The PDK used here is IHP SG13G2 with a modified .lib file: the timing, capacitance and power values were changed, while the .lef, .gds and wire RC files are unchanged. All results below are for the modified .lib, and differ from what the original PDK gives.

===== config.mk =====
export PLATFORM = ihp-sg13g2
export DESIGN_NAME = riscv_dram_arbiter
export DESIGN_NICKNAME = d
export VERILOG_FILES = /design/src/rtl/riscv_dram_arbiter.sv
export SDC_FILE = /design/constraint.sdc
export NUM_CORES = 1
export LEC_CHECK = 0
export BUFFER_PORTS_ARGS = -buffer_cell sg13g2_buf_2
export CORE_ASPECT_RATIO = 1.4
export CORE_MARGIN = 25
export CORE_UTILIZATION = 46
export CTS_BUF_LIST = sg13g2_buf_8
export CTS_CLUSTER_SIZE = 5
export DETAILED_ROUTE_END_ITERATION = 12
export GPL_TIMING_DRIVEN = 0
export LIB_FILES = /design/modified/sg13g2_stdcell_typ_1p20V_25C.lib
export PLACE_DENSITY = 0.75
export SLEW_MARGIN = 20
export SYNTH_ARGS = -nofsm -noshare
export SYNTH_HDL_FRONTEND = slang
export SYNTH_SLANG_ARGS = --single-unit

===== constraint.sdc =====
create_clock -name clk -period 3.3 [get_ports clk]
set_clock_uncertainty 0.1 [all_clocks]
set_input_delay 0.825 -clock clk [delete_from_list [all_inputs] [get_ports clk]]
set_output_delay 0.825 -clock clk [all_outputs]
set_load 0.005 [all_outputs]

===== src/rtl/riscv_dram_arbiter.sv =====
// riscv_dram_arbiter: shares one DRAM port between the I-side (fetch/refill)
// and D-side (load/store/refill) requesters. Round-robin on ties, one
// transaction at a time, registered outputs, and a watchdog that turns a
// missing mem_ready into a completed transaction plus a sticky error flag.
module riscv_dram_arbiter #(
    parameter int ADDR_W  = 64,
    parameter int DATA_W  = 128,
    parameter int TIMEOUT = 16
) (
    input  logic              clk,
    input  logic              rst_n,
    // I-side requester (read only)
    input  logic              ic_req,
    input  logic [ADDR_W-1:0] ic_addr,
    output logic [DATA_W-1:0] ic_rdata,
    output logic              ic_done,
    // D-side requester (read or write)
    input  logic              dc_req,
    input  logic              dc_we,
    input  logic [ADDR_W-1:0] dc_addr,
    input  logic [DATA_W-1:0] dc_wdata,
    output logic [DATA_W-1:0] dc_rdata,
    output logic              dc_done,
    // DRAM port
    output logic              mem_rden,
    output logic              mem_wren,
    output logic [ADDR_W-1:0] mem_addr,
    output logic [DATA_W-1:0] mem_wdata,
    input  logic [DATA_W-1:0] mem_rdata,
    input  logic              mem_ready,
    // Sticky watchdog flag
    output logic              timeout_err
);

    // TIMEOUT >= 8, so this width always holds TIMEOUT-1.
    localparam int CNT_W = $clog2(TIMEOUT);
    localparam logic [CNT_W-1:0] WAIT_LAST = CNT_W'(TIMEOUT - 1);

    typedef enum logic [1:0] {
        S_IDLE    = 2'd0,
        S_BUSY_IC = 2'd1,
        S_BUSY_DC = 2'd2,
        S_RESP    = 2'd3
    } state_e;

    // last_grant encoding: 0 = I-side, 1 = D-side
    localparam logic GRANT_IC = 1'b0;
    localparam logic GRANT_DC = 1'b1;

    state_e            state_q, state_d;
    logic [CNT_W-1:0]  wait_cnt_q, wait_cnt_d;
    logic              last_grant_q, last_grant_d;
    logic              mem_rden_q, mem_rden_d;
    logic              mem_wren_q, mem_wren_d;
    logic [ADDR_W-1:0] mem_addr_q, mem_addr_d;
    logic [DATA_W-1:0] mem_wdata_q, mem_wdata_d;
    logic [DATA_W-1:0] ic_rdata_q, ic_rdata_d;
    logic [DATA_W-1:0] dc_rdata_q, dc_rdata_d;
    logic              ic_done_q, ic_done_d;
    logic              dc_done_q, dc_done_d;
    logic              timeout_err_q, timeout_err_d;

    logic grant_ic;
    logic grant_dc;
    logic timed_out;
    logic txn_end;

    // On a tie the side that did not win last time is served, so D wins the
    // first tie after reset (last_grant resets to I-side).
    assign grant_dc  = dc_req && (!ic_req || (last_grant_q == GRANT_IC));
    assign grant_ic  = ic_req && (!dc_req || (last_grant_q == GRANT_DC));
    // mem_ready wins if it arrives on the very cycle the watchdog expires.
    assign timed_out = !mem_ready && (wait_cnt_q == WAIT_LAST);
    assign txn_end   = mem_ready || timed_out;

    // State register.
    always_ff @(posedge clk) begin
        // NOTE: sequential state uses non-blocking assignments so every
        // register samples the pre-edge value of every other register.
        if (!rst_n) begin
            state_q <= S_IDLE;
        end else begin
            state_q <= state_d;
        end
    end

    // Next-state logic: IDLE -> BUSY_x -> RESP -> IDLE.
    always_comb begin
        // NOTE: default assignment first so no path leaves state_d unassigned
        // (an unassigned path in always_comb infers a latch).
        state_d = state_q;
        unique case (state_q)
            S_IDLE: begin
                if (grant_dc) begin
                    state_d = S_BUSY_DC;
                end else if (grant_ic) begin
                    state_d = S_BUSY_IC;
                end
            end
            S_BUSY_IC,
            S_BUSY_DC: begin
                if (txn_end) begin
                    state_d = S_RESP;
                end
            end
            S_RESP: begin
                state_d = S_IDLE;
            end
            default: begin
                state_d = S_IDLE;
            end
        endcase
    end

    // Output/datapath next values: latch request on grant, count the wait,
    // capture read data and pulse done when the beat completes or times out.
    always_comb begin
        wait_cnt_d    = wait_cnt_q;
        last_grant_d  = last_grant_q;
        mem_rden_d    = mem_rden_q;
        mem_wren_d    = mem_wren_q;
        mem_addr_d    = mem_addr_q;
        mem_wdata_d   = mem_wdata_q;
        ic_rdata_d    = ic_rdata_q;
        dc_rdata_d    = dc_rdata_q;
        ic_done_d     = 1'b0;
        dc_done_d     = 1'b0;
        timeout_err_d = timeout_err_q;

        unique case (state_q)
            S_IDLE: begin
                if (grant_dc) begin
                    mem_addr_d   = dc_addr;
                    mem_wdata_d  = dc_wdata;
                    mem_wren_d   = dc_we;
                    mem_rden_d   = !dc_we;
                    last_grant_d = GRANT_DC;
                    wait_cnt_d   = '0;
                end else if (grant_ic) begin
                    mem_addr_d   = ic_addr;
                    mem_wren_d   = 1'b0;
                    mem_rden_d   = 1'b1;
                    last_grant_d = GRANT_IC;
                    wait_cnt_d   = '0;
                end
            end
            S_BUSY_IC: begin
                wait_cnt_d = wait_cnt_q + CNT_W'(1);
                if (txn_end) begin
                    mem_rden_d = 1'b0;
                    mem_wren_d = 1'b0;
                    ic_done_d  = 1'b1;
                    ic_rdata_d = timed_out ? '0 : mem_rdata;
                    if (timed_out) begin
                        timeout_err_d = 1'b1;
                    end
                end
            end
            S_BUSY_DC: begin
                wait_cnt_d = wait_cnt_q + CNT_W'(1);
                if (txn_end) begin
                    mem_rden_d = 1'b0;
                    mem_wren_d = 1'b0;
                    dc_done_d  = 1'b1;
                    // Writes leave the D-side read data untouched.
                    if (!mem_wren_q) begin
                        dc_rdata_d = timed_out ? '0 : mem_rdata;
                    end
                    if (timed_out) begin
                        timeout_err_d = 1'b1;
                    end
                end
            end
            default: begin
                // RESP: done stays visible this cycle and clears on exit.
            end
        endcase
    end

    // Datapath/output registers; all cleared by reset, even mid-transaction.
    always_ff @(posedge clk) begin
        if (!rst_n) begin
            wait_cnt_q    <= '0;
            last_grant_q  <= GRANT_IC;
            mem_rden_q    <= 1'b0;
            mem_wren_q    <= 1'b0;
            mem_addr_q    <= '0;
            mem_wdata_q   <= '0;
            ic_rdata_q    <= '0;
            dc_rdata_q    <= '0;
            ic_done_q     <= 1'b0;
            dc_done_q     <= 1'b0;
            timeout_err_q <= 1'b0;
        end else begin
            wait_cnt_q    <= wait_cnt_d;
            last_grant_q  <= last_grant_d;
            mem_rden_q    <= mem_rden_d;
            mem_wren_q    <= mem_wren_d;
            mem_addr_q    <= mem_addr_d;
            mem_wdata_q   <= mem_wdata_d;
            ic_rdata_q    <= ic_rdata_d;
            dc_rdata_q    <= dc_rdata_d;
            ic_done_q     <= ic_done_d;
            dc_done_q     <= dc_done_d;
            timeout_err_q <= timeout_err_d;
        end
    end

    assign mem_rden    = mem_rden_q;
    assign mem_wren    = mem_wren_q;
    assign mem_addr    = mem_addr_q;
    assign mem_wdata   = mem_wdata_q;
    assign ic_rdata    = ic_rdata_q;
    assign dc_rdata    = dc_rdata_q;
    assign ic_done     = ic_done_q;
    assign dc_done     = dc_done_q;
    assign timeout_err = timeout_err_q;

endmodule


===== ihp-sg13g2_excerpts/config.mk =====
# Excerpt of ihp-sg13g2/config.mk
# A value set with ?= is a default, which the design's own settings replace.
export DONT_USE_CELLS += \
sg13g2_lgcp_1 \
sg13g2_sighold \
sg13g2_slgcp_1 \
sg13g2_dfrbp_2
export IO_PLACER_V ?= Metal2
export IO_PLACER_H ?= Metal3
export MIN_ROUTING_LAYER    ?= Metal2
export MAX_ROUTING_LAYER    ?= Metal5

===== ihp-sg13g2_excerpts/tech.lef =====
# Excerpt of ihp-sg13g2/lef/sg13g2_tech.lef
LAYER Metal2
  TYPE ROUTING ;
  DIRECTION VERTICAL ;
  PITCH 0.48 ;
  WIDTH 0.20 ;
END Metal2
LAYER Metal3
  TYPE ROUTING ;
  DIRECTION HORIZONTAL ;
  PITCH 0.42 ;
  WIDTH 0.20 ;
END Metal3
LAYER Metal4
  TYPE ROUTING ;
  DIRECTION VERTICAL ;
  PITCH 0.48 ;
  WIDTH 0.20 ;
END Metal4
LAYER Metal5
  TYPE ROUTING ;
  DIRECTION HORIZONTAL ;
  PITCH 0.42 ;
  WIDTH 0.20 ;
END Metal5
# Excerpt of ihp-sg13g2/lef/sg13g2_stdcell.lef
SITE CoreSite
  CLASS CORE ;
  SIZE 0.48 BY 3.78 ;
END CoreSite

===== ihp-sg13g2_excerpts/setRC.tcl =====
# Excerpt of ihp-sg13g2/setRC.tcl
# kohm/um and pF/um, for estimates until the routed wires are extracted.
set_layer_rc -layer Metal2 -resistance 2.53519E-03 -capacitance 1.69121E-04
set_layer_rc -layer Metal3 -resistance 1.54329E-03 -capacitance 1.82832E-04
set_layer_rc -layer Metal4 -resistance 6.31424E-04 -capacitance 1.66454E-04
set_layer_rc -layer Metal5 -resistance 6.84051E-04 -capacitance 8.57431E-05
set_wire_rc -signal -resistance 2.07259E-03 -capacitance 1.73072E-04
set_wire_rc -clock -resistance 2.48603E-03 -capacitance 1.44812E-04

===== ihp-sg13g2_excerpts/modified/cells.lib =====
/* modified .lib: these are not the original PDK's values */
/* An excerpt, not the whole library; the values are the modified ones that the flow read. Cells:
   for some kinds of gate, the type with the most total area after synthesis (run 1). Some cells of
   the worst setup path after synthesis (run 1) are included. Delay tables are given for some arcs
   of that path, cut to the rows and columns near its slews and loads. Of an arc's conditions, only
   those that set its delay on the path are kept. The other tables are samples, cut to their first
   index points. Everything else is left out. */
/* /design/modified/sg13g2_stdcell_typ_1p20V_25C.lib (modified) */
library (sg13g2_stdcell_typ_1p20V_25C) {
  delay_model : table_lookup;
  capacitive_load_unit (1,pf);
  leakage_power_unit : "1pW";
  time_unit : "1ns";
  voltage_unit : "1V";
  nom_voltage : 1.2;
  power_lut_template (POWER_7x7ds1) {
    variable_1 : input_transition_time;
    variable_2 : total_output_net_capacitance;
  }
  lu_table_template (TIMING_DELAY_7x7ds1) {
    variable_1 : input_net_transition;
    variable_2 : total_output_net_capacitance;
  }
  power_lut_template (passive_POWER_7x1ds1) {
    variable_1 : input_transition_time;
  }
  cell (sg13g2_a21oi_1) {
    area : 9.072;
    cell_leakage_power : 191.177;
    pin (Y) {
      direction : "output";
      function : "!((A1*A2)+B1)";
      max_capacitance : 0.3;
      timing () {
        related_pin : "A1";
        timing_sense : negative_unate;
        timing_type : combinational;
        cell_rise (TIMING_DELAY_7x7ds1) {
          index_1 ("0.0186, 0.0966, 0.174");
          index_2 ("0.001, 0.0234");
          values ( \
            "0.0586378, 0.223379", \
            "0.0908097, 0.263952", \
            "0.108421, 0.298065" \
          );
        }
      }
      internal_power () {
        related_pin : "B1";
        rise_power (POWER_7x7ds1) {
          index_1 ("0.0186, 0.0966");
          index_2 ("0.001, 0.0234, 0.039");
          values ( \
            "0.00224888, 0.00269757, 0.00265618", \
            "0.00218927, 0.00244801, 0.00249617" \
          );
        }
      }
    }
    pin (A1) {
      direction : "input";
      capacitance : 0.00394824;
      rise_capacitance : 0.00391156;
      fall_capacitance : 0.00398492;
    }
    pin (A2) {
      direction : "input";
      capacitance : 0.00399483;
      rise_capacitance : 0.00405552;
      fall_capacitance : 0.00393414;
    }
    pin (B1) {
      direction : "input";
      capacitance : 0.00377056;
      rise_capacitance : 0.00386293;
      fall_capacitance : 0.0036782;
    }
  }
  cell (sg13g2_and2_1) {
    area : 9.072;
    cell_leakage_power : 232.561;
    pin (X) {
      direction : "output";
      function : "(A*B)";
      max_capacitance : 0.3;
      timing () {
        related_pin : "B";
        timing_sense : positive_unate;
        timing_type : combinational;
        cell_fall (TIMING_DELAY_7x7ds1) {
          index_1 ("0.0186, 0.0966, 0.174");
          index_2 ("0.001, 0.0234, 0.039");
          values ( \
            "0.064517, 0.123863, 0.160669", \
            "0.102234, 0.162768, 0.199725", \
            "0.126905, 0.188854, 0.225937" \
          );
        }
      }
    }
    pin (A) {
      direction : "input";
      capacitance : 0.00284767;
      rise_capacitance : 0.00284969;
      fall_capacitance : 0.00284563;
    }
    pin (B) {
      direction : "input";
      capacitance : 0.00284045;
      rise_capacitance : 0.00290024;
      fall_capacitance : 0.00278067;
    }
  }
  cell (sg13g2_buf_16) {
    area : 45.36;
    cell_leakage_power : 2535.26;
    pin (X) {
      direction : "output";
      function : "A";
      max_capacitance : 4.8;
      timing () {
        related_pin : "A";
        timing_sense : positive_unate;
        timing_type : combinational;
        cell_rise (TIMING_DELAY_7x7ds1) {
          index_1 ("0.0186, 0.0966, 0.174");
          index_2 ("0.001, 0.3744");
          values ( \
            "0.0985065, 0.228698", \
            "0.164754, 0.297046", \
            "0.207726, 0.343566" \
          );
        }
      }
    }
    pin (A) {
      direction : "input";
      capacitance : 0.0170499;
      rise_capacitance : 0.0173358;
      fall_capacitance : 0.016764;
    }
  }
  cell (sg13g2_buf_2) {
    area : 9.072;
    pin (X) {
      direction : "output";
      function : "A";
      max_capacitance : 0.6;
      timing () {
        related_pin : "A";
        timing_sense : positive_unate;
        timing_type : combinational;
        cell_fall (TIMING_DELAY_7x7ds1) {
          index_1 ("0.0186, 0.0966");
          index_2 ("0.001, 0.0468");
          values ( \
            "0.107444, 0.21572", \
            "0.171299, 0.281862" \
          );
        }
      }
    }
    pin (A) {
      direction : "input";
      capacitance : 0.00261926;
      rise_capacitance : 0.002663;
      fall_capacitance : 0.00257552;
    }
  }
  cell (sg13g2_buf_4) {
    area : 14.5152;
    pin (X) {
      direction : "output";
      function : "A";
      max_capacitance : 1.2;
      timing () {
        related_pin : "A";
        timing_sense : positive_unate;
        timing_type : combinational;
        cell_rise (TIMING_DELAY_7x7ds1) {
          index_1 ("0.0186, 0.0966, 0.174");
          index_2 ("0.001, 0.0936, 0.156");
          values ( \
            "0.124718, 0.257791, 0.335269", \
            "0.198109, 0.333263, 0.410339", \
            "0.250041, 0.389548, 0.466326" \
          );
        }
      }
    }
    pin (A) {
      direction : "input";
      capacitance : 0.00370215;
      rise_capacitance : 0.0038592;
      fall_capacitance : 0.00354511;
    }
  }
  cell (sg13g2_dfrbpq_1) {
    area : 48.9888;
    cell_leakage_power : 786.195;
    pin (Q) {
      direction : "output";
      function : "IQ";
      max_capacitance : 0.3;
      timing () {
        related_pin : "CLK";
        timing_sense : non_unate;
        timing_type : rising_edge;
        cell_rise (TIMING_DELAY_7x7ds1) {
          index_1 ("0.0186, 0.0966");
          index_2 ("0.001, 0.0234, 0.039");
          values ( \
            "0.206332, 0.292454, 0.349631", \
            "0.255926, 0.342807, 0.400137" \
          );
        }
      }
    }
    pin (CLK) {
      direction : "input";
      capacitance : 0.0025758;
      rise_capacitance : 0.0027615;
      fall_capacitance : 0.00235916;
      internal_power () {
        rise_power (passive_POWER_7x1ds1) {
          index_1 ("0.0186, 0.0966");
          values ( \
            "0.0157969, 0.0152445" \
          );
        }
      }
    }
    pin (D) {
      direction : "input";
      capacitance : 0.00132025;
      rise_capacitance : 0.00131086;
      fall_capacitance : 0.00132964;
    }
    pin (RESET_B) {
      direction : "input";
      capacitance : 0.00473059;
      rise_capacitance : 0.00473983;
      fall_capacitance : 0.00472289;
    }
    ff (IQ,IQN) {
      clear : "RESET_B'";
      clocked_on : "CLK";
      next_state : "D";
    }
  }
  cell (sg13g2_inv_1) {
    area : 5.4432;
    cell_leakage_power : 62.3732;
    pin (Y) {
      direction : "output";
      function : "!(A)";
      max_capacitance : 0.3;
      timing () {
        related_pin : "A";
        timing_sense : negative_unate;
        timing_type : combinational;
        cell_rise (TIMING_DELAY_7x7ds1) {
          index_1 ("0.0186, 0.0966");
          index_2 ("0.001, 0.0234, 0.039");
          values ( \
            "0.0215929, 0.0891417, 0.134544", \
            "0.0418251, 0.133748, 0.180959" \
          );
        }
      }
    }
    pin (A) {
      direction : "input";
      capacitance : 0.00252336;
      rise_capacitance : 0.0025689;
      fall_capacitance : 0.00247782;
    }
  }
  cell (sg13g2_mux2_1) {
    area : 18.144;
    cell_leakage_power : 234.022;
    pin (X) {
      direction : "output";
      function : "(!S*A0)+(S*A1)";
      max_capacitance : 0.3;
      timing () {
        related_pin : "S";
        timing_sense : negative_unate;
        timing_type : combinational;
        when : "(A0 * !A1)";
        cell_fall (TIMING_DELAY_7x7ds1) {
          index_1 ("0.0186, 0.0966");
          index_2 ("0.001, 0.0234");
          values ( \
            "0.218999, 0.323401", \
            "0.271747, 0.376035" \
          );
        }
      }
      internal_power () {
        related_pin : "S";
        rise_power (POWER_7x7ds1) {
          index_1 ("0.0186, 0.0966, 0.174");
          index_2 ("0.001, 0.0234");
          values ( \
            "0.00707988, 0.00737675", \
            "0.00700864, 0.00729045", \
            "0.0069843, 0.00721089" \
          );
        }
      }
    }
    pin (A0) {
      direction : "input";
      capacitance : 0.00350349;
      rise_capacitance : 0.00355699;
      fall_capacitance : 0.00344998;
    }
    pin (A1) {
      direction : "input";
      capacitance : 0.00363461;
      rise_capacitance : 0.00368789;
      fall_capacitance : 0.00358132;
    }
    pin (S) {
      direction : "input";
      capacitance : 0.00636339;
      rise_capacitance : 0.0064217;
      fall_capacitance : 0.00630508;
    }
  }
  cell (sg13g2_nand3_1) {
    area : 9.072;
    pin (Y) {
      direction : "output";
      function : "!(A*B*C)";
      max_capacitance : 0.3;
      timing () {
        related_pin : "C";
        timing_sense : negative_unate;
        timing_type : combinational;
        cell_rise (TIMING_DELAY_7x7ds1) {
          index_1 ("0.0186, 0.0966");
          index_2 ("0.001, 0.0234, 0.039");
          values ( \
            "0.056182, 0.17165, 0.249599", \
            "0.110539, 0.24987, 0.329441" \
          );
        }
      }
    }
    pin (A) {
      direction : "input";
      capacitance : 0.00362851;
      rise_capacitance : 0.00367383;
      fall_capacitance : 0.00358319;
    }
    pin (B) {
      direction : "input";
      capacitance : 0.00379196;
      rise_capacitance : 0.00392479;
      fall_capacitance : 0.00365913;
    }
    pin (C) {
      direction : "input";
      capacitance : 0.00375375;
      rise_capacitance : 0.00390632;
      fall_capacitance : 0.00360119;
    }
  }
  cell (sg13g2_nand4_1) {
    area : 10.8864;
    cell_leakage_power : 128.201;
    pin (Y) {
      direction : "output";
      function : "!(A*B*C*D)";
      max_capacitance : 0.3;
    }
    pin (A) {
      direction : "input";
      capacitance : 0.0036175;
      rise_capacitance : 0.00365711;
      fall_capacitance : 0.00357787;
    }
    pin (B) {
      direction : "input";
      capacitance : 0.00379303;
      rise_capacitance : 0.00391479;
      fall_capacitance : 0.00367125;
    }
    pin (C) {
      direction : "input";
      capacitance : 0.00381663;
      rise_capacitance : 0.00395441;
      fall_capacitance : 0.00367885;
    }
    pin (D) {
      direction : "input";
      capacitance : 0.00377917;
      rise_capacitance : 0.0039328;
      fall_capacitance : 0.00362555;
    }
  }
  cell (sg13g2_nor3_1) {
    area : 9.072;
    cell_leakage_power : 134.069;
    pin (Y) {
      direction : "output";
      function : "!(A+B+C)";
      max_capacitance : 0.3;
      timing () {
        related_pin : "A";
        timing_sense : negative_unate;
        timing_type : combinational;
        cell_rise (TIMING_DELAY_7x7ds1) {
          index_1 ("0.0186, 0.0966");
          index_2 ("0.001, 0.0234, 0.039");
          values ( \
            "0.0898169, 0.322454, 0.482206", \
            "0.119738, 0.354491, 0.514744" \
          );
        }
      }
    }
    pin (A) {
      direction : "input";
      capacitance : 0.00270988;
      rise_capacitance : 0.00267312;
      fall_capacitance : 0.00274664;
    }
    pin (B) {
      direction : "input";
      capacitance : 0.00272003;
      rise_capacitance : 0.00271139;
      fall_capacitance : 0.00272869;
    }
    pin (C) {
      direction : "input";
      capacitance : 0.00260888;
      rise_capacitance : 0.00267856;
      fall_capacitance : 0.00253921;
    }
  }
  cell (sg13g2_o21ai_1) {
    area : 9.072;
    cell_leakage_power : 214.022;
    pin (Y) {
      direction : "output";
      function : "!((A1+A2)*B1)";
      max_capacitance : 0.3;
      timing () {
        related_pin : "A1";
        timing_sense : negative_unate;
        timing_type : combinational;
        cell_rise (TIMING_DELAY_7x7ds1) {
          index_1 ("0.0186, 0.0966");
          index_2 ("0.001, 0.0234, 0.039");
          values ( \
            "0.102267, 0.342149, 0.506406", \
            "0.145883, 0.391729, 0.556418" \
          );
        }
      }
    }
    pin (A1) {
      direction : "input";
      capacitance : 0.00387728;
      rise_capacitance : 0.00398381;
      fall_capacitance : 0.00377076;
    }
    pin (A2) {
      direction : "input";
      capacitance : 0.00384169;
      rise_capacitance : 0.00405667;
      fall_capacitance : 0.00362671;
    }
    pin (B1) {
      direction : "input";
      capacitance : 0.00369107;
      rise_capacitance : 0.00379456;
      fall_capacitance : 0.00358759;
    }
  }
  cell (sg13g2_tiehi) {
    area : 7.2576;
    cell_leakage_power : 62.1307;
    pin (L_HI) {
      direction : "output";
      function : "1";
    }
  }
  cell (sg13g2_xnor2_1) {
    area : 14.5152;
    cell_leakage_power : 223.982;
    pin (Y) {
      direction : "output";
      function : "!(A^B)";
      max_capacitance : 0.3;
      timing () {
        related_pin : "A";
        timing_sense : non_unate;
        timing_type : combinational;
        cell_rise (TIMING_DELAY_7x7ds1) {
          index_1 ("0.0186, 0.0966, 0.174");
          index_2 ("0.001, 0.0234");
          values ( \
            "0.08377, 0.287079", \
            "0.126184, 0.336618", \
            "0.152533, 0.379405" \
          );
        }
      }
    }
    pin (A) {
      direction : "input";
      capacitance : 0.0062964;
      rise_capacitance : 0.00633358;
      fall_capacitance : 0.00625923;
    }
    pin (B) {
      direction : "input";
      capacitance : 0.00569891;
      rise_capacitance : 0.00572276;
      fall_capacitance : 0.00567505;
    }
  }
}

# results with the modified .lib
# Word level (Yosys, flattened, before mapping)
# Index checks and enable logic that the tools add are counted.
# W data, S select, Z words.
dict set report totals {
  reg_bits 460
  wordCells 64
}
dict set report classes {
  n_addsub 1
  n_eq_ne 6
  n_mux 19
  bitwise 2
  reduce_logical 24
}
# cell n
set ops {}
lappend ops {{$mux W128} 1}
lappend ops {{$mux W64} 2}
lappend ops {{$reduce_and A2 Y1} 7}
lappend ops {{$reduce_and A3 Y1} 3}
lappend ops {{$mux W4} 2}
lappend ops {{$pmux W4 S2} 1}
lappend ops {{$mux W1} 7}
lappend ops {{$mux W2} 3}
lappend ops {{$pmux W2 S3} 1}
lappend ops {{$add A4 B1 Y4 const B} 1}
lappend ops {{$eq A2 B2 Y1 const B} 2}
lappend ops {{$eq A4 B4 Y1 const B} 1}
lappend ops {{$logic_not A1 Y1} 4}
lappend ops {{$pmux W1 S2} 2}
lappend ops {{$reduce_bool A2 Y1} 2}
lappend ops {{$logic_and A1 B1 Y1} 3}
lappend ops {{$logic_or A1 B1 Y1} 3}
lappend ops {{$ne A3 B3 Y1 const B} 1}
lappend ops {{$eq A2 B1 Y1 const B} 1}
lappend ops {{$logic_not A2 Y1} 1}
lappend ops {{$ne A2 B1 Y1 const B} 1}
lappend ops {{$not A1 Y1} 2}
lappend ops {{$reduce_or A2 Y1} 1}

# Longest topological paths before layout
# Gate-level depths: netlist (run 1).
dict set report depth {
  ltp_word 6
  mapped_depth 9
  depth_no_buf 4
}

# Least setup slack after synthesis (run 1)
# OpenSTA, ideal clock, no wires.
dict set report synth_timing {
  path_kind {input to register}
  startpoint {input port ic_req}
  endpoint {register mem_wdata_q[100], in the netlist mem_wdata[100]}
  arrival_ns 2.136
  required_time_ns 3.043
  path_slack_ns 0.908
  stages 8
  n_path_buf 4
  path_cell_list {nand2_1 > buf_2 > nand3_1 > buf_4 > buf_16 > buf_16 > mux2_1 > and2_1}
}
dict set report synth_via {
  elab_chain_len 4
}
# element line
set synth_rtl {}
lappend synth_rtl {{start: declaration} 13} ;# input logic ic_req,
lappend synth_rtl {{$logic_not A1 Y1} 70} ;# assign grant_dc = dc_req && (!ic_req || (last_grant_q == GRANT_IC));
lappend synth_rtl {{$logic_or A1 B1 Y1} 70}
lappend synth_rtl {{$logic_and A1 B1 Y1} 70}
lappend synth_rtl {{$reduce_and A2 Y1 (no source line)} -}
lappend synth_rtl {{end signal: assignment} 200} ;# mem_wdata_q <= mem_wdata_d;
lappend synth_rtl {{end: declaration} 56} ;# logic [DATA_W-1:0] mem_wdata_q, mem_wdata_d;
# No other way between the ends.
# A chain may end at the register's enable or synchronous reset.

# Worst setup path after layout (run 1)
dict set report layout_timing {
  startpoint {register state_q[1]}
  endpoint {register mem_wdata_q[86], in the netlist mem_wdata[86]}
}
dict set report layout_via {
  elab_chain_len 2
}
# element line
set layout_rtl {}
lappend layout_rtl {{start: declaration} 50} ;# state_e state_q, state_d;
lappend layout_rtl {{start signal: assignment} 83} ;# state_q <= state_d;
lappend layout_rtl {{$logic_not A2 Y1} 130} ;# unique case (state_q)
lappend layout_rtl {{$reduce_and A2 Y1 (no source line)} -}
# No other way between the ends.

# Use of the excerpt's cells after synthesis (run 1)
# lib_cell n total_area_um2
set synth_cell_usage {}
lappend synth_cell_usage {dfrbpq_1 460 22534.8}
lappend synth_cell_usage {a21oi_1 332 3011.9}
lappend synth_cell_usage {mux2_1 129 2340.6}
lappend synth_cell_usage {nand4_1 132 1437.0}
lappend synth_cell_usage {o21ai_1 134 1215.6}
lappend synth_cell_usage {and2_1 133 1206.6}
lappend synth_cell_usage {nand3_1 130 1179.4}
lappend synth_cell_usage {nor3_1 128 1161.2}
lappend synth_cell_usage {buf_16 18 816.5}
lappend synth_cell_usage {buf_2 62 562.5}
lappend synth_cell_usage {inv_1 69 375.6}
lappend synth_cell_usage {buf_4 24 348.4}
lappend synth_cell_usage {xnor2_1 1 14.5}
lappend synth_cell_usage {tiehi 1 7.3}
lappend synth_cell_usage {{types not in the excerpt (14)} 417 4073.3}
lappend synth_cell_usage {total 2170 40285.1}

# Worst setup path after synthesis (run 1), arc by arc
# OpenSTA, ideal clock, no wires.
dict set report synth_path_start {
  path_kind {input to register}
  input_arrival_ns 0.8250
}
# lib_cell pins edges in_slew_ns fanout load_pF arc_delay_ns
set synth_path_arcs {}
lappend synth_path_arcs {nand2_1 {B -> Y} {rise -> fall} 0.0000 1 0.0026 0.0636}
lappend synth_path_arcs {buf_2 {A -> X} {fall -> fall} 0.0615 5 0.0147 0.1754}
lappend synth_path_arcs {nand3_1 {C -> Y} {fall -> rise} 0.0648 1 0.0039 0.1049}
lappend synth_path_arcs {buf_4 {A -> X} {rise -> rise} 0.0794 7 0.0405 0.2393}
lappend synth_path_arcs {buf_16 {A -> X} {rise -> rise} 0.1027 8 0.1278 0.2131}
lappend synth_path_arcs {buf_16 {A -> X} {rise -> rise} 0.0850 10 0.0642 0.1772}
lappend synth_path_arcs {mux2_1 {S -> X} {rise -> fall} 0.0574 1 0.0028 0.2535}
lappend synth_path_arcs {and2_1 {B -> X} {fall -> fall} 0.0557 1 0.0013 0.0833}
dict set report synth_capture {
  arrival_ns 2.1355
  required_time_ns 3.0434
  path_slack_ns 0.9079
}

# results with the modified .lib
==> out/results.txt, run 1 <==
YS warnings: 1
Antenna Cells: 0
Synth area leaders: dfrbpq_1, a21oi_1, mux2_1, nand4_1, o21ai_1
post-CTS setup buffer count: 0
CTS clk-pin slew, worst paths: 0.05 ns
Die Y: 400 um
Post-Syn Area: 40,300 um^2
Hold Slack: 0.303 ns
register bit total from synthesis: 460
sw power: 3.64 mW
CP Launch Type: register
number of H-tree levels: 4
max-cap viol count: 0
r2r worst-path depth: 11
Peak Freq: 0.312 GHz
Seq/Total Area, Yosys: 55.9%
Sequential Area: 22,500 um^2
clock sink count: 460
cell family with most CP delay: buffers and inverters
critical-path maximum fanout: 8
vias in the first global route: 21,800
Int Power: 15.3 mW
period utilisation layout: 97.1%
Sequential Power Share: 64.5%
multi-input logic area: 14,300 um^2
clock root cell: buf_8
Critical Path Sink Type: register
WP buf/inv: 7
core area: 86,800 um^2
FF-to-FF Start: state_q[1]
Setup WS post-layout: 0.0969 ns
CP arrival: 3.65 ns
Worst-Skew Late Latency: 0.70 ns
initial antenna violation count: 0
Horiz. Die Dim: 300 um
antenna-violating nets left: 0
top-count cell post-synth: dfrbpq_1
max-fanout violation count: 1
Clock Power Share: 18.5%
Crit. path cell count: 11
hold_sp: timeout_err
worst ir drop on vdd: 9490 uV
DIE AREA: 120,000 um^2
total grt overflow: 0
fin crit period: 3.20 ns
global-route usage over all layers: 14.1%
Distinct cells, synth: 28
share of layout cells above drive strength 1: 29.0%
Tightest Pin Transition: 0.574 ns
clock buffer depth: 3
RSZ-0062 raised after global routing: false
status: finished with violations
first-pass GRT wire length: 184,000 um
HPWL Detailed: 113,000 um
WL per Instance: 35.2 um
Tapcells: 0
largest net degree at the start of global routing: 17
Synth top area share: 55.9%
crit-path max cell delay: 0.38 ns
Via density: 5.63
Vias: 21,300
synthesized instance count: 2,170
Post-Place Setup Slack: -1.08 ns
TritonCTS Buffers: 109
CP required: 3.75 ns
1st-iter DRT viols: 1,609
slowest CP cell: buf_1
hold path depth: 2
Hold Crit Class: reg2reg
I/O Pins: 843
synthesis-to-layout area growth: 37.7%
Port Buffers: 839
worst setup path category: reg2reg
sw frac: 19.2%
post-layout util: 63.9%
Comb pwr share: 16.9%
cell chain of the critical path: buf_8, buf_1, nor2_2, buf_8, nand3_1, buf_4, buf_16, buf_16, buf_1, mux2_1, and2_1
failing checks: fanout limit
Pwr Density: 342 nW/um^2
CTS tree: built
synth cell count leaders: dfrbpq_1, a21oi_1, o21ai_1
routability congestion estimate: 0.682
Setup violations, final: 0
fin. max-slew vios: 0
Avg Cell Area, Syn: 18.6 um^2
Detailed Routing Iterations Pass 1: 5
post-synth top area cell: dfrbpq_1
leakage dissipation: 2880 nW
final hold vios: 0
row cnt: 92
Routed WL: 133,000 um
Initial Util: 46.4%
Worst Setup SP: state_q[1]
total power: 19.0 mW
Slew headroom: 77.1%
hold_buf cts: 0
# fillers: 4,492
ys flop type: dfrbpq_1
DRC viols: 0
post-layout net count: 4,180
## through the flow
step | cell area, um^2 | cells | TNS (ns)
finish | 55500 | 3792 | 0
global route | 55500 | 3792 | 0
CTS | 55400 | 3792 | 0
detailed placement | 52800 | 3679 | -110.50
global placement | 51200 | 3468 | 0
floorplan | 43600 | 2629 | 0
## area by class of cell
cell class                      count  share of cell area [%]
Buffer                            237                    5.59
Clock buffer                      113                    4.81
Inverter                           70                   0.690
Multi-Input combinational cell   1402                    25.7
Sequential cell                   460                    40.6
Tie cell                          460                    6.02
Timing Repair Buffer             1050                    16.5
## worst register-to-register path, stage by stage (launching register included)
cell,delay (ns)
dfrbpq_1,0.25
buf_8,0.14
buf_1,0.29
nor2_2,0.14
buf_8,0.20
nand3_1,0.36
buf_4,0.36
buf_16,0.23
buf_16,0.17
buf_1,0.38
mux2_1,0.34
and2_1,0.10
## flip-flops by register name (all words and copies together) (netlist names), 2 cells and up
| name | flops |
|---|---|
| mem_wdata | 128 |
| dc_rdata | 128 |
| ic_rdata | 128 |
| state_q | 2 |
| mem_addr | 64 |
| wait_cnt_q | 4 |
## layer usage
metal   wire length, um  global-route usage (%)
Metal2            58500                    29.9
Metal3            69600                    26.2
Metal4             5010                   0.337
Metal5              196                       0
## cell families (layout without fill, tap and decap cells)
group,Yosys count,in the layout,synth area share [%]
AO/OA/AOI/OAI,470,470,10.6
other,1,460,0.0180
buffers and inverters,307,1470,8.65
multiplexers,129,129,5.81
flip-flops,460,460,55.9
XOR/XNOR,2,2,0.0721
AND/OR/NAND/NOR,801,801,18.9
## final timing paths
path | endpoint | slack (ns)
worst max register to register | mem_wdata[86] | 0.1
worst min-delay path | timeout_err | 0.30
worst max-delay path | mem_wdata[86] | 0.1
worst min register to register | timeout_err | 0.30
## layout by cell type, fill, tap and decap left out, types with 2 or more instances in the layout
cell,count
buf_2,914
dfrbpq_1,460
tiehi,460
a21oi_1,332
buf_1,305
buf_8,138
o21ai_1,134
nand2b_1,133
and2_1,133
nand4_1,132
nand3_1,130
mux2_1,129
nor3_1,128
nor2_1,71
inv_1,69
and3_1,65
buf_4,25
buf_16,18
nand2_1,4
nor2b_1,3
a21o_1,2
## what timing repair did
action,in CTS,in global routing
endpoints found under the setup margin,116,37
pin swaps,0,0
gates resized for setup,9,6
## power groups by stage
stage | registers, mW | logic [mW] | clock network [mW]
after CTS | 12.3 | 3.18 | 3.51
after floorplan | 12.4 | 1.82 | 0
after global placement | 12.4 | 2.95 | 0
after global routing | 12.3 | 3.48 | 3.75
after detailed placement | 12.4 | 3.17 | 0
final | 12.3 | 3.21 | 3.52
Power figures use the tool's default switching activity.
==> inputs of run 2 (changes only) <==
CORE_MARGIN = 17   (was 25)
# results with the modified .lib
==> run 2 against run 1 <==
  * The flow still finishes with violations (fanout limit)
  * Final area hardly changed
  * Worst setup slack better by 0.035 ns
  * Total power is 0.36% lower
  * Clock power hardly changed
  * Die area is 9.1% lower
==> out/results.txt, run 2 (synthesized netlist as in run 1, its figures left out) <==
Hold Slack: 0.290 ns
# fillers: 4,530
WL per Instance: 33.3 um
final hold vios: 0
vias in the first global route: 21,500
Metal3 wire len: 62,600 um
Detailed Routing Iterations Pass 1: 7
Worst R2R Setup Slack: 0.13 ns
Sequential Area: 22,500 um^2
R2R Path End: ic_rdata[103]
DRC viols: 0
period utilisation layout: 96.0%
RSZ-0062 raised after global routing: false
hold_buf cts: 0
fin crit period: 3.17 ns
Sequential Power Share: 64.8%
Metal2 WL: 57,000 um
highest routed layer: Metal5
clock sink count: 460
Worst-Skew Late Latency: 0.70 ns
DR WL Metal4: 6340 um
most common cell after layout, fill and taps aside: buf_2
largest net degree at the start of global routing: 17
Slew headroom: 78.4%
Antenna Cells: 0
Tightest Pin Transition: 0.542 ns
core area: 86,800 um^2
Die Y: 384 um
FF-to-FF Start: state_q[0]
sw power: 3.57 mW
Tapcells: 0
worst setup path category: reg2reg
CP required: 3.72 ns
Peak Freq: 0.316 GHz
r2r worst-path depth: 10
Hold Crit Class: reg2reg
Routed WL: 126,000 um
HPWL Detailed: 106,000 um
commonest cells after routing, fill and taps aside: buf_2, dfrbpq_1, tiehi
Worst Setup SP: state_q[0]
Horiz. Die Dim: 284 um
routability congestion estimate: 0.670
post-layout util: 63.9%
global-route usage over all layers: 14.7%
clock root cell: buf_8
Post-Layout Cell Count: 3,792
multi-input logic area: 14,300 um^2
Clock Power Share: 18.4%
first-pass GRT wire length: 178,000 um
max-cap viol count: 0
failing checks: fanout limit
Port Buffers: 839
DIE AREA: 109,000 um^2
post-layout net count: 4,180
total grt overflow: 0
status: finished with violations
Critical Path Sink Type: register
Setup violations, final: 0
antenna-violating nets left: 0
I/O Pins: 843
Int Power: 15.3 mW
Pwr Density: 341 nW/um^2
post-CTS setup buffer count: 0
critical-path maximum fanout: 8
number of H-tree levels: 4
share of layout cells above drive strength 1: 28.9%
row cnt: 92
sw frac: 18.9%
initial antenna violation count: 0
synthesis-to-layout area growth: 37.7%
Vias: 21,100
Comb pwr share: 16.8%
clock buffer depth: 3
Via density: 5.57
CTS tree: built
max-fanout violation count: 1
leakage dissipation: 2870 nW
CP arrival: 3.59 ns
Initial Util: 46.4%
worst setup path end: ic_rdata[103]
1st-iter DRT viols: 1,642
TritonCTS Buffers: 109
CP Launch Type: register
placed cells: 3,679
CTS clk-pin slew, worst paths: 0.05 ns
worst ir drop on vdd: 8870 uV
fin. max-slew vios: 0
==> run 2: changes by cell type in the layout (fill, tap and decap cells not counted) <==
cell and change:
buf_4 +1, buf_1 +2, buf_2 -3
==> run 2: power by group through the flow <==
| stage | clock (mW) | sequential [mW] | combinational (mW) |
|---|---|---|---|
| floorplan | 0 | 12.4 | 1.82 |
| global placement | 0 | 12.4 | 2.91 |
| detailed placement | 0 | 12.4 | 3.13 |
| CTS | 3.49 | 12.3 | 3.14 |
| global route | 3.73 | 12.3 | 3.43 |
| finish | 3.49 | 12.3 | 3.17 |
==> run 2: layout make-up <==
cell class	instances	area share [%]
Clock buffer	113	4.81
Sequential cell	460	40.6
Inverter	70	0.690
Tie cell	460	6.02
Multi-Input combinational cell	1402	25.7
Timing Repair Buffer	1050	16.5
Buffer	237	5.59
==> run 2: metal layers <==
layer   vias up  global-route usage [%]
Metal5        -                       0
Metal4       19                   0.783
Metal3      788                    25.9
Metal2     9551                    32.6
Metal1    10800                       -
==> run 2: worst min-delay path by stage <==
stage                             start      endpoint  slack (ns)  depth (start not counted)
after global routing      mem_rdata[60]  ic_rdata[60]        0.25                          3
final                       timeout_err   timeout_err        0.29                          2
after floorplan             timeout_err   timeout_err        0.26                          2
after global placement      timeout_err   timeout_err        0.27                          2
after detailed placement    timeout_err   timeout_err        0.27                          2
after CTS                   timeout_err   timeout_err        0.29                          2
==> run 2: critical path: stages, from the launching register on <==
cell and delay, ns:
dfrbpq_1 0.26, buf_8 0.14, buf_1 0.32, nand2b_1 0.27, a21oi_2 0.18, buf_8 0.23
buf_4 0.40, buf_8 0.28, buf_1 0.37, nand2b_1 0.31, a21oi_1 0.11
==> run 2: repair_timing <==
| action | CTS | global route |
|---|---|---|
| endpoints found under the hold margin | 0 | 0 |
| pin swaps | 0 | 0 |
| gates cloned | 0 | 0 |
| resized for setup | 4 | 10 |
| endpoints found under the setup margin | 96 | 56 |
==> run 2: through the flow <==
step	setup TNS, ns	setup WS [ns]	area, um^2	total power, mW
global route	0	0.0123	55500	19.5
global placement	0	0.263	51200	15.3
CTS	0	0.0228	55400	18.9
floorplan	0	0.908	43600	14.2
detailed placement	-100.16	-1.08	52800	15.6
finish	0	0.132	55500	18.9
==> inputs of run 3 (changes only) <==
PLACE_DENSITY = 0.78   (was 0.75)
SLEW_MARGIN = 10   (was 20)
clock period = 2.7 ns   (was 3.3 ns; I/O delays follow)
# results with the modified .lib
==> run 3 against run 2 <==
  * The run still ends with fanout limit unresolved
  * Count of clock-buffer cells in the layout unchanged
  * First-iteration DRC count fell by 8.3%
  * Register-to-register slack worse by 0.06 ns
  * Non-clock buffer count grew 11
  * Combinational power increased by 28%
  * Die area stayed put
  * Worst hold slack worse by 0.083 ns
  * Core utilization is 0.85 points higher
  * Critical path depth up 1
  * Sequential power grew 22%
  * Sequential cell count did not move
==> out/results.txt, run 3 (synthesized netlist as in run 1, its figures left out) <==
status: finished with violations
failing checks: fanout limit
Routed WL: 127,000 um
CP arrival: 3.08 ns
Initial Util: 46.4%
Fin Setup TNS: 0 ns
synthesis-to-layout area growth: 39.5%
CP required: 3.15 ns
Metal2 WL: 57,300 um
commonest cells after routing, fill and taps aside: buf_2, tiehi, dfrbpq_1
Hold Slack: 0.207 ns
period utilisation layout: 97.3%
crit-path max cell delay: 0.35 ns
r2r worst-path depth: 11
hold_buf cts: 0
post-layout util: 64.7%
Setup violations, final: 0
sw power: 4.45 mW
largest net degree at the start of global routing: 17
R2R Path End: mem_wdata[118]
Setup WS post-layout: 0.0737 ns
initial antenna violation count: 0
Slew headroom: 78.4%
number of H-tree levels: 4
# fillers: 4,348
Post-Place Setup Slack: -1.52 ns
antenna-violating nets left: 0
WP buf/inv: 7
total grt overflow: 0
1st-iter DRT viols: 1,506
worst ir drop on vdd: 12,500 uV
CP Launch Type: register
CTS clk-pin slew, worst paths: 0.05 ns
most common cell after layout, fill and taps aside: buf_2
worst setup path category: reg2reg
DR WL Metal4: 6160 um
DIE AREA: 109,000 um^2
fin. max-slew vios: 0
row cnt: 92
multi-input logic area: 14,300 um^2
dpl cell area: 52,700 um^2
WL per Instance: 33.5 um
TritonCTS Buffers: 109
Vias: 21,300
worst setup path end: mem_wdata[118]
slowest CP cell: nand3_1
global-route usage over all layers: 14.7%
Sequential Power Share: 64.2%
core area: 86,800 um^2
FF-to-FF Start: state_q[0]
I/O Pins: 843
Peak Freq: 0.381 GHz
Clock Power Share: 18.4%
Critical Path Sink Type: register
Die Y: 384 um
routability congestion estimate: 0.700
leakage dissipation: 2890 nW
post-layout net count: 4,191
Sequential Area: 22,500 um^2
Comb pwr share: 17.4%
RSZ-0062 raised after global routing: true
fin crit period: 2.63 ns
Port Buffers: 839
Crit. path cell count: 11
CTS tree: built
fin area: 56,200 um^2
critical-path maximum fanout: 8
Detailed Routing Iterations Pass 1: 5
placed cells: 3,675
Hold Crit Class: in2reg
cell chain of the critical path: buf_8, buf_8, nor2_2, buf_8, nand3_1, buf_8, buf_16, buf_16, buf_16, mux2_1, and2_1
sw frac: 19.1%
Tightest Pin Transition: 0.541 ns
DRC viols: 0
share of layout cells above drive strength 1: 30.5%
clock root cell: buf_8
clock sink count: 460
Tapcells: 0
Horiz. Die Dim: 284 um
total power: 23.3 mW
first-pass GRT wire length: 178,000 um
Metal3 wire len: 63,900 um
cell family with most CP delay: buffers and inverters
Worst R2R Setup Slack: 0.07 ns
Int Power: 18.9 mW
vias in the first global route: 21,500
Worst-Skew Late Latency: 0.70 ns
Worst Setup SP: state_q[0]
final hold vios: 0
clock buffer depth: 3
most frequent cell on the critical path: buf_8
Pwr Density: 415 nW/um^2
max-fanout violation count: 2
Via density: 5.61
HPWL Detailed: 106,000 um
max-cap viol count: 0
Post-Layout Cell Count: 3,804
-- run 3: changes by cell type in the layout (fill, tap and decap cells not counted), moves of 6 or more --
cell / previous run / this run
buf_1: 307 / 255
buf_16: 18 / 29
buf_2: 911 / 948
buf_4: 26 / 35
buf_8: 138 / 144
-- run 3: what timing repair did --
| item | CTS | global route |
|---|---|---|
| setup endpoints to repair | 329 | 273 |
| endpoints found under the hold margin | 0 | 0 |
| resized for setup | 74 | 54 |
| setup buffers | 1 | 10 |
| pin swaps | 1 | 9 |
-- run 3: area by class of cell --
type / count / area share [%]
Clock buffer: 113 / 4.74
Inverter: 70 / 0.681
Sequential cell: 460 / 40.1
Timing Repair Buffer: 1061 / 17.6
Antenna cell: 1 / 0.00969
Buffer: 237 / 5.59
Multi-Input combinational cell: 1402 / 25.4
Tie cell: 460 / 5.94
-- run 3: worst min-delay path by stage --
stage / start / end / slack, ns / cells after the start
2_1_floorplan: timeout_err / timeout_err / 0.26 / 2
3_5_place_dp: timeout_err / timeout_err / 0.29 / 2
4_1_cts: mem_rdata[2] / ic_rdata[2] / 0.15 / 3
6_report: mem_rdata[7] / ic_rdata[7] / 0.21 / 3
5_1_grt: mem_rdata[20] / ic_rdata[20] / 0.13 / 3
3_3_place_gp: timeout_err / timeout_err / 0.27 / 2
-- run 3: worst reg2reg max path, delay by kind of cell, from the launching register on --
family	cells	stage delay, ns
multiplexers	1	0.25
AND/OR/NAND/NOR	3	0.55
buffers and inverters	7	1.32
flip-flops	1	0.25
-- run 3: power by group through the flow --
| stage | clock [mW] | combinational [mW] | sequential, mW |
|---|---|---|---|
| after floorplan | 0 | 2.22 | 15.1 |
| after global placement | 0 | 3.54 | 15.2 |
| after detailed placement | 0 | 3.81 | 15.2 |
| after CTS | 4.28 | 3.91 | 15.0 |
| after global routing | 4.57 | 4.36 | 15.0 |
| final | 4.29 | 4.06 | 15.0 |
-- run 3: layer usage --
layer	vias up	track usage (%)	share of wire [%]
Metal3	814	26.3	50
Metal5	-	0	0.053
Metal2	9728	32.5	45
Metal4	8	0.639	4.8
Metal1	10800	-	-
